`src/rtl/sram_arbiter.sv`:
```
`default_nettype none
// ============================================================================
// Module   : sram_arbiter
// Purpose  : Two-port (AVR / SNES) arbiter driving an asynchronous SRAM
//            through IDLE -> SETUP -> STROBE -> RECOVER access cycles.
// Options  : SRAM_ARB_RR_EN - round-robin tie break instead of SNES priority.
// Revision : 1.0 - initial release
// ============================================================================
module sram_arbiter #(
    parameter int ACCESS_CYCLES = 2
) (
    input  logic        avr_clk,
    input  logic        avr_reset,
    input  logic        a_req,
    input  logic        a_we,
    input  logic [20:0] a_addr,
    input  logic [7:0]  a_wdata,
    output logic [7:0]  a_rdata,
    output logic        a_ack,
    input  logic        s_req,
    input  logic        s_we,
    input  logic [20:0] s_addr,
    input  logic [7:0]  s_wdata,
    output logic [7:0]  s_rdata,
    output logic        s_ack,
    output logic [20:0] sram_addr,
    output logic [7:0]  sram_dout,
    output logic        sram_dout_en,
    input  logic [7:0]  sram_din,
    output logic        sram_ce_n,
    output logic        sram_oe_n,
    output logic        sram_we_n,
    output logic        busy,
    output logic        grant
);

    localparam logic [1:0] c_st_idle    = 2'd0;
    localparam logic [1:0] c_st_setup   = 2'd1;
    localparam logic [1:0] c_st_strobe  = 2'd2;
    localparam logic [1:0] c_st_recover = 2'd3;
    localparam logic [2:0] c_strobe_last = 3'(ACCESS_CYCLES - 1);

    logic [1:0] r_state;
    logic [2:0] r_cnt;
    logic       r_we;
    logic [7:0] r_wdata;
    logic       w_pick_snes;

`ifdef SRAM_ARB_RR_EN
    // On a tie the port that did not own the previous access wins.
    assign w_pick_snes = s_req && (!a_req || !grant);
`else
    assign w_pick_snes = s_req;
`endif

    always_ff @(posedge avr_clk) begin
        if (avr_reset) begin
            r_state      <= c_st_idle;
            r_cnt        <= 3'd0;
            r_we         <= 1'b0;
            r_wdata      <= 8'd0;
            sram_ce_n    <= 1'b1;
            sram_oe_n    <= 1'b1;
            sram_we_n    <= 1'b1;
            sram_dout_en <= 1'b0;
            sram_addr    <= 21'd0;
            sram_dout    <= 8'd0;
            a_ack        <= 1'b0;
            s_ack        <= 1'b0;
            a_rdata      <= 8'd0;
            s_rdata      <= 8'd0;
            busy         <= 1'b0;
            grant        <= 1'b0;
        end else begin
            a_ack <= 1'b0;
            s_ack <= 1'b0;
            case (r_state)
                c_st_idle: begin
                    if (a_req || s_req) begin
                        grant        <= w_pick_snes;
                        r_we         <= w_pick_snes ? s_we    : a_we;
                        r_wdata      <= w_pick_snes ? s_wdata : a_wdata;
                        sram_addr    <= w_pick_snes ? s_addr  : a_addr;
                        sram_dout_en <= w_pick_snes ? s_we    : a_we;
                        sram_ce_n    <= 1'b0;
                        sram_oe_n    <= 1'b1;
                        sram_we_n    <= 1'b1;
                        busy         <= 1'b1;
                        r_cnt        <= 3'd0;
                        r_state      <= c_st_setup;
                    end
                end
                c_st_setup: begin
                    if (r_we) begin
                        sram_we_n    <= 1'b0;
                        sram_dout    <= r_wdata;
                        sram_dout_en <= 1'b1;
                    end else begin
                        sram_oe_n <= 1'b0;
                    end
                    r_state <= c_st_strobe;
                end
                c_st_strobe: begin
                    if (r_cnt == c_strobe_last) begin
                        r_cnt     <= 3'd0;
                        sram_ce_n <= 1'b1;
                        sram_oe_n <= 1'b1;
                        sram_we_n <= 1'b1;
                        // Read data is sampled on the same edge the strobe rises.
                        if (!r_we) begin
                            if (grant) s_rdata <= sram_din;
                            else       a_rdata <= sram_din;
                        end
                        if (grant) s_ack <= 1'b1;
                        else       a_ack <= 1'b1;
                        r_state <= c_st_recover;
                    end else begin
                        r_cnt <= r_cnt + 3'd1;
                    end
                end
                c_st_recover: begin
                    busy         <= 1'b0;
                    sram_dout_en <= 1'b0;
                    r_state      <= c_st_idle;
                end
                default: begin
                    r_state <= c_st_idle;
                end
            endcase
        end
    end

endmodule
`default_nettype wire

```
`config.mk`:
```
export PLATFORM = ihp-sg13g2
export DESIGN_NAME = sram_arbiter
export DESIGN_NICKNAME = d
export VERILOG_FILES = /design/src/rtl/sram_arbiter.sv
export SDC_FILE = /design/constraint.sdc
export NUM_CORES = 1
export LEC_CHECK = 0
export ABC_AREA = 1
export ABC_CLOCK_PERIOD_IN_PS = 2600
export BUFFER_PORTS_ARGS = -buffer_cell sg13g2_buf_4
export CORE_MARGIN = 20
export CORE_UTILIZATION = 35
export CTS_CLUSTER_SIZE = 4
export DETAILED_ROUTE_END_ITERATION = 6
export PLACE_DENSITY = 0.64
export SETUP_SLACK_MARGIN = 0.15
export SYNTH_ARGS = -nofsm -noshare
export SYNTH_HDL_FRONTEND = slang
export SYNTH_SLANG_ARGS = --single-unit
```
`constraint.sdc`:
```
create_clock -name avr_clk -period 2.6 [get_ports avr_clk]
set_input_delay 0.39 -clock avr_clk [delete_from_list [all_inputs] [get_ports avr_clk]]
set_output_delay 0.39 -clock avr_clk [all_outputs]
set_load 0.05 [all_outputs]
```
# ---- Word-level counts from Yosys, hierarchy flattened
# Index checks and enable logic that the tools add are counted.
dict set report word_totals {
  ff_bits 67
  input_bits 72
  output_inout_bits 53
  wordCells 70
}
dict set report op_classes {
  addsub 1
  n_eq_ne 8
  n_mux 23
  n_bitwise 4
  n_reduce_logical 18
}
# operator count
set op_table {}
lappend op_table {{$mux 21} 1}
lappend op_table {{$reduce_and 4->1} 4}
lappend op_table {{$mux 1} 10}
lappend op_table {{$reduce_and 2->1} 5}
lappend op_table {{$pmux 1 s3} 3}
lappend op_table {{$mux 8} 1}
lappend op_table {{$ne 2x2->1 const B} 4}
lappend op_table {{$pmux 2 s4} 1}
lappend op_table {{$mux 3} 2}
lappend op_table {{$pmux 3 s2} 1}
lappend op_table {{$reduce_and 3->1} 2}
lappend op_table {{$reduce_bool 3->1} 2}
lappend op_table {{$eq 2x2->1 const B} 2}
lappend op_table {{$mux 2} 2}
lappend op_table {{$not 1->1} 4}
lappend op_table {{$pmux 1 s2} 2}
lappend op_table {{$reduce_bool 2->1} 2}
lappend op_table {{$add 3x1->3 const B} 1}
lappend op_table {{$eq 3x1->1 const B} 1}
lappend op_table {{$reduce_or 3->1} 1}
lappend op_table {{$eq 2x1->1 const B} 1}
lappend op_table {{$logic_not 2->1} 1}
lappend op_table {{$logic_or 1x1->1} 1}

# ---- Depth between registers and ports, before layout
# Gate-level depths: netlist of run 1.
dict set report depth {
  word_depth 3
  ltp_mapped 7
  ltp_nobuf 7
}

# ---- Least setup slack after synthesis of run 1
# No wires, ideal clock.
dict set report synth_path {
  kind {input to register}
  startpoint {input s_req}
  endpoint {register r_wdata[4]}
  setup_time_ns 0.123
  arrival_ns 0.946
  required_ns 2.477
  setup_slack_ns 1.532
  path_stages 7
  n_path_buf 3
  cell_sequence {buf_4 o21ai_1 buf_2 inv_4 buf_2 o21ai_1 a21oi_1}
}
dict set report synth_between {
  elab_chain_cells 2
  elab_cells_between_ends 3
  cone_classes {mux: 1; reduce/logical: 2}
}
# element line_no
set synth_lines {}
lappend synth_lines {{start: declaration} 20} ;# input logic s_req,
lappend synth_lines {{$logic_or 1x1->1} 79} ;# if (a_req || s_req) begin
lappend synth_lines {{$reduce_and 2->1 (no source line)} -}
lappend synth_lines {{end signal: assignment} 82} ;# r_wdata <= w_pick_snes ? s_wdata : a_wdata;
lappend synth_lines {{end: declaration} 46} ;# logic [7:0] r_wdata;
# Parallel ways exist; a longest one is shown, timed or not.
# A chain may end at the register's enable or synchronous reset.

# ---- Worst setup path in the final report of run 1
dict set report layout_path {
  startpoint {register r_state[1]}
  endpoint {register sram_addr[20]}
}
dict set report layout_between {
  elab_chain_cells 2
}
# element line_no
set layout_lines {}
lappend layout_lines {{start: declaration} 43} ;# logic [1:0] r_state;
lappend layout_lines {{start signal: assignment} 58} ;# r_state <= c_st_idle;
lappend layout_lines {{start signal: assignment} 90} ;# r_state <= c_st_setup;
lappend layout_lines {{start signal: assignment} 101} ;# r_state <= c_st_strobe;
lappend layout_lines {{$logic_not 2->1} 77} ;# case (r_state)
lappend layout_lines {{$reduce_and 2->1 (no source line)} -}
lappend layout_lines {{end signal: assignment} 83} ;# sram_addr <= w_pick_snes ? s_addr : a_addr;
lappend layout_lines {{end: declaration} 26} ;# output logic [20:0] sram_addr,
# No other way between the ends.

==> flow_summary_export.csv, run 1 <==
group,metric,value,unit
clocking,cts_root_buf,"buf_4",
timing,period_needed,1460,ps
timing,setup_viol,0,
timing,rsz0062_at_grt,"false",
synthesis,ys_seq_area_frac,0.540,
setup_path,crit_type,"flip-flop to flip-flop",
route,dr_wl_metal4,22,µm
synthesis,yosysWarnings,1,
synthesis,ys_seq_elements,67,
synthesis,synth_area,6070,µm²
timing,setup_tns,0,ps
pwr,vdd_drop_max,7170,µV
route,remaining_drc_errors,0,
final_layout,regArea,3280,µm²
pwr,power_density,313,nW/µm²
setup_path,cp_data_arrival_time,1670,ps
route,dr.pass1.iters,4,
clocking,post_cts_resized,0,
setup_path,end_kind,"flip-flop",
die,coreArea,16900,µm²
clocking,cts-hold-fix-buffers,0,
setup_path,cp_max_fo,8,
route,via_count,2966,
synthesis,avgSynthCellArea,15.5,µm²
global_routing,grt_antenna_before_repair,0,
route,wirelength,13200,µm
timing,timing.fmax,683,MHz
global_routing,overflow,0,
timing,worst_slew_pin_slew,503,ps
clocking,cts_buffer_depth,2,
synthesis,synth_top_area_frac,0.540,
hold_path,worst_hold_path_type,"primary input to flip-flop",
route,dr_wl_metal3,6510,µm
route,routed_via_density,4.80,
clocking,clk_pin_slew,30,ps
route,antenna_left,0,
setup_path,cp_cell_sequence,"nor2_1 > o21ai_1 > inv_4 > buf_1 > buf_1 > buf_1 > o21ai_1 > a21oi_1",
timing,slew_violations,0,
status,outcome,"complete, but fails checks",
route,wl_metal2,6630,µm
die,n_tap_cell,0,
place,portBuffers,124,
die,die_w,172,µm
die,die_height,172,µm
final_layout,drive_above_1_share,0.246,
place,dp_hpwl,10800,µm
clocking,htreeDepth,4,
final_layout,nFillCells,1023,
clocking,cts_made_buffers,17,
timing,holdWs,212,ps
synthesis,ys_top_cells_by_count,"a21oi_1, dfrbpq_1, nand2_1",
timing,drv_fanout,1,
timing,hold_viol_final,0,
clocking,clk_latency,330,ps
clocking,cts_tree,"built",
timing,skew,4.37,ps
global_routing,grt_start_max_net_pins,17,
synthesis,synthCells,391,
route,drt_iter0_drc,73,
run,drv.max_cap_violation_count,0,
global_routing,grtUsageTotal,0.0633,
die,die-area,29500,µm²
route,wire_per_inst,21.3,µm
setup_path,path_common_cell,"buf_1",
die,rows,34,
synthesis,yosysTopAreaCell,"dfrbpq_1",
synthesis,synth_area_leaders,"dfrbpq_1, a21oi_1, nor2b_1",
setup_path,crit_required,2810,ps
synthesis,synth.distinct_cells,23,
final_layout,multi_input_area,2220,µm²
final_layout,synthToLayoutAreaGrowth,44.0,%
final_layout,nets,679,
route,routed.top_layer,"Metal4",
synthesis,synth_ff_type,"dfrbpq_1",
pwr,p_leak,562,nW
global_routing,grt_pass1_vias,3277,
die,io_pins,125,
place,place.gp.congestion,0.568,
timing,fin_crit_sh,0.563,
final_layout,n_antenna_cell,0,
setup_path,max_stage_delay,230,ps
status,violations,"max-fanout violations",
setup_path,startpoint_type,"flip-flop",
setup_path,slowest_stage,"dfrbpq_1",
timing,relSlewSlack,0.800,
clocking,cts_setup_buffers,0,
synthesis,synth_most_common_cell,"a21oi_1",
global_routing,grt_pass1_wl,20500,µm
clocking,cts.sinks,67,
die,initial_utilization,0.359,
flip-flops by register name, summed over array words and instances (netlist names), 2 cells and up:
register   count
r_wdata        8
r_state        2
a_rdata        8
s_rdata        8
r_cnt          3
sram_addr     21
sram_dout      8
placed cells by master (no fill, tap or decap), drive strengths merged:
cell type / count
a21oi: 74
o21ai: 43
nand4: 3
tiehi: 67
buf: 173
nand3: 19
dfrbpq: 67
and2: 1
nand2: 51
inv: 58
xnor2: 1
nor3: 3
nand2b: 1
nor2: 11
nor2b: 46
stage by stage:
stage / setup slack (ps) / instances / total power [mW] / utilization / area [µm²]
2_1_floorplan: 1530 / 457 / 1.81 / - / 6550
3_3_place_gp: 1010 / 588 / 1.97 / 0.490 / 8280
3_5_place_dp: 946 / 588 / 1.98 / 0.490 / 8280
6_report: 1140 / 618 / 2.74 / 0.517 / 8750
4_1_cts: 1130 / 618 / 2.77 / 0.517 / 8750
5_1_grt: 972 / 618 / 2.86 / 0.517 / 8750
path summary, 6_finish.rpt:
path / depth (start not counted) / slack, ps / to / startpoint
setup / recovery: 8 / 1140 / sram_addr[20]$_SDFFE_PP0P_ / r_state[1]$_SDFFE_PP0P_
setup reg to reg: 8 / 1140 / sram_addr[20]$_SDFFE_PP0P_ / r_state[1]$_SDFFE_PP0P_
hold / removal: 2 / 210 / r_state[1]$_SDFFE_PP0P_ / avr_reset
hold reg to reg: 2 / 290 / sram_dout[3]$_SDFFE_PP0P_ / r_wdata[3]$_SDFFE_PP0P_
cells by family (layout without fill, tap and decap cells):
family,count (synthesis),count (layout),share of synthesized area
AO/OA/AOI/OAI,117,117,0.175
XOR/XNOR,1,1,0.00239
buffers and inverters,70,231,0.0923
flip-flops,67,67,0.540
other,1,67,0.00120
AND/OR/NAND/NOR,135,135,0.189
worst max-delay path, delay by kind of cell, from the launching register on:
family | cells | cell delay, ps
flip-flops | 1 | 230
AND/OR/NAND/NOR | 1 | 130
AO/OA/AOI/OAI | 3 | 400
buffers and inverters | 4 | 580
layer usage:
layer,vias to the layer above,GRT usage
Metal1,1699,-
Metal2,1259,0.144
Metal3,8,0.112
Metal4,0,0
Metal5,-,0
final cells by class:
cell class | count | share of cell area
clock buffers | 17 | 0.0448
clock inverters | 13 | 0.00809
inverters | 45 | 0.0299
multi-input cells | 253 | 0.254
flip-flops and latches | 67 | 0.375
tie cells | 67 | 0.0556
repair buffers | 156 | 0.232
power breakdown:
group	internal (mW)	switching (mW)
combinational	0.172	0.250
sequential	1.50	0.0369
clock	0.478	0.303
(Power assumes the default switching activity.)
==> inputs of run 2 (changes only) <==
Settings changed: ABC_AREA 1 to 0, ABC_CLOCK_PERIOD_IN_PS 2600 to 1200, PLACE_DENSITY 0.64 to 0.66.
Clock period 2.6 ns to 1.2 ns, I/O delays scaled along.
==> flow_summary_export.csv, run 2 <==
group,metric,value,unit
final_layout,fin_util,0.521,
setup_path,crit_type,"flip-flop to flip-flop",
final_layout,synthToLayoutAreaGrowth,44.8,%
synthesis,synth_area,6440,µm²
route,dr.pass1.iters,4,
synthesis,synth_most_common_cell,"nor2_1",
route,remaining_drc_errors,0,
die,n_tap_cell,0,
timing,setup_viol,0,
status,violations,"max-fanout violations",
route,wire_per_inst,23.5,µm
timing,worst_slew_pin_slew,245,ps
synthesis,ys_seq_elements,67,
global_routing,grt_pass1_vias,3274,
synthesis,avgSynthCellArea,18.5,µm²
place,place_ws,143,ps
place,place.gp.congestion,0.580,
final_layout,layout_common_cells,"buf_4, nor2_1, dfrbpq_1, tiehi, nand2_1",
pwr,p_leak,606,nW
die,rows,35,
route,routed_via_density,4.98,
final_layout,regArea,3280,µm²
synthesis,synth.distinct_cells,28,
global_routing,grtUsageTotal,0.0615,
pwr,total_power,6.04,mW
timing,skew,2.38,ps
final_layout,top_register,"sram_addr",
place,dp_hpwl,11000,µm
route,drt_iter0_drc,100,
final_layout,nets,648,
clocking,clk_latency,340,ps
setup_path,slowest_stage,"and4_2",
synthesis,synthCells,348,
clocking,cts_made_buffers,17,
setup_path,crit_required,1410,ps
global_routing,grt_start_max_net_pins,17,
timing,hold_viol_final,0,
final_layout,n_antenna_cell,0,
die,die-area,30900,µm²
final_layout,multi_input_area,2750,µm²
clocking,cts_root_buf,"buf_4",
pwr,power_density,647,nW/µm²
timing,holdWs,110,ps
final_layout,instances_no_fill,587,
final_layout,stdcell_area,9320,µm²
setup_path,cp_data_arrival_time,1220,ps
global_routing,grt_antenna_before_repair,0,
run,drv.max_cap_violation_count,0,
route,antenna_left,0,
global_routing,grt_pass1_wl,21000,µm
clocking,cts_buffer_depth,2,
synthesis,ys_seq_area_frac,0.510,
status,outcome,"complete, but fails checks",
clocking,clk_pin_slew,30,ps
synthesis,synth_ff_type,"dfrbpq_1",
die,die_height,176,µm
die,die_w,176,µm
synthesis,yosysWarnings,1,
timing,period_needed,1000,ps
timing,rsz0062_at_grt,"false",
synthesis,ys_top_cells_by_count,"nor2_1, dfrbpq_1, nand2_1",
timing,drv_fanout,1,
pwr,vdd_drop_max,8190,µV
setup_path,cp_cell_sequence,"nor2_1 > and4_2 > nand2_2 > a21oi_2",
final_layout,final_common_cell,"buf_4",
die,coreArea,17900,µm²
route,wirelength,13800,µm
synthesis,yosysTopAreaCell,"dfrbpq_1",
place,postPlaceCellArea,8590,µm²
hold_path,worst_hold_path_type,"primary input to flip-flop",
setup_path,cp_top_family,"simple AND/OR/NAND/NOR gates",
place,dp.cells,543,
place,portBuffers,124,
final_layout,largest_register_ffs,21,
setup_path,max_stage_delay,340,ps
clocking,htreeDepth,4,
setup_path,startpoint_type,"flip-flop",
route,via_count,2925,
synthesis,synth_area_leaders,"dfrbpq_1, mux2_1, nor2_1",
setup_path,worst-path-buf-inv,0,
die,io_pins,125,
global_routing,overflow,0,
synthesis,synth_top_area_frac,0.510,
clocking,cts_tree,"built",
setup_path,end_kind,"flip-flop",
setup_path,cp_max_fo,8,
timing,setup_ws,197,ps
final_layout,drive_above_1_share,0.400,
timing,slew_violations,0,
die,initial_utilization,0.360,
timing,fin_crit_sh,0.836,
final_layout,nFillCells,1001,
timing,relSlewSlack,0.902,
clocking,cts.sinks,67,
timing,setup_tns,0,ps
timing,timing.fmax,997,MHz
[run 2: changes by cell type after synthesis, sizes merged, moves of 2 or more]
cell | previous run | this run
a22oi | 0 | 3
nand2b | 1 | 3
nor4 | 0 | 2
and4 | 0 | 2
nor3 | 3 | 33
inv | 45 | 5
mux2 | 0 | 32
nor2b | 46 | 5
a21oi | 74 | 28
o21ai | 43 | 7
nand2 | 51 | 57
nor2 | 11 | 73
nand3 | 19 | 0
[run 2: logic make-up (layout without fill, tap and decap cells)]
group,count (synthesis),count (layout),synth area share
other,1,67,0.00113
multiplexers,32,32,0.0901
AND/OR/NAND/NOR,179,179,0.265
AO/OA/AOI/OAI,39,39,0.0698
buffers and inverters,30,203,0.0645
flip-flops,67,67,0.510
[run 2: cell type report]
type,instances,area share
Sequential cell,67,0.352
Inverter,5,0.00292
Clock buffer,17,0.0420
Timing Repair Buffer,168,0.248
Multi-Input combinational cell,250,0.295
Clock inverter,13,0.00759
Tie cell,67,0.0522
[run 2: final timing paths]
path / slack, ps / endpoint / from / depth (start not counted)
worst max-delay path: 200 / a_rdata[0]$_SDFFE_PP0P_ / r_cnt[1]$_SDFFE_PP0P_ / 4
worst max register to register: 200 / a_rdata[0]$_SDFFE_PP0P_ / r_cnt[1]$_SDFFE_PP0P_ / 4
worst min-delay path: 110 / grant$_SDFFE_PP0P_ / a_req / 4
worst min register to register: 300 / sram_dout[4]$_SDFFE_PP0P_ / r_wdata[4]$_SDFFE_PP0P_ / 2
[run 2: power breakdown]
group	total [mW]	switching [mW]	internal [mW]
logic	1.05	0.562	0.483
clock network	1.70	0.660	1.04
registers	3.29	0.0713	3.22
[run 2: worst reg2reg max path: cells and delay by family, from the launching register on]
kind	cells	stage delay (ps)
simple gates	3	590
compound gates	1	60
flops	1	230
[run 2: timing repair]
| item | CTS | global route |
|---|---|---|
| endpoints found under the hold margin | 2 | 12 |
| setup buffers | 2 | 3 |
| hold buffers | 2 | 7 |
| pin swaps | 0 | 2 |
| gates resized for setup | 1 | 12 |
| endpoints found under the setup margin | 11 | 43 |
[run 2: routing by layer]
metal   wire, µm  global-route usage  up-vias  share of wire
Metal3      6820               0.107       14           0.49
Metal5         0                   0        -              0
Metal4       109                   0        0         0.0079
Metal2      6860               0.143     1292           0.50
Metal1         -                   -     1619              -
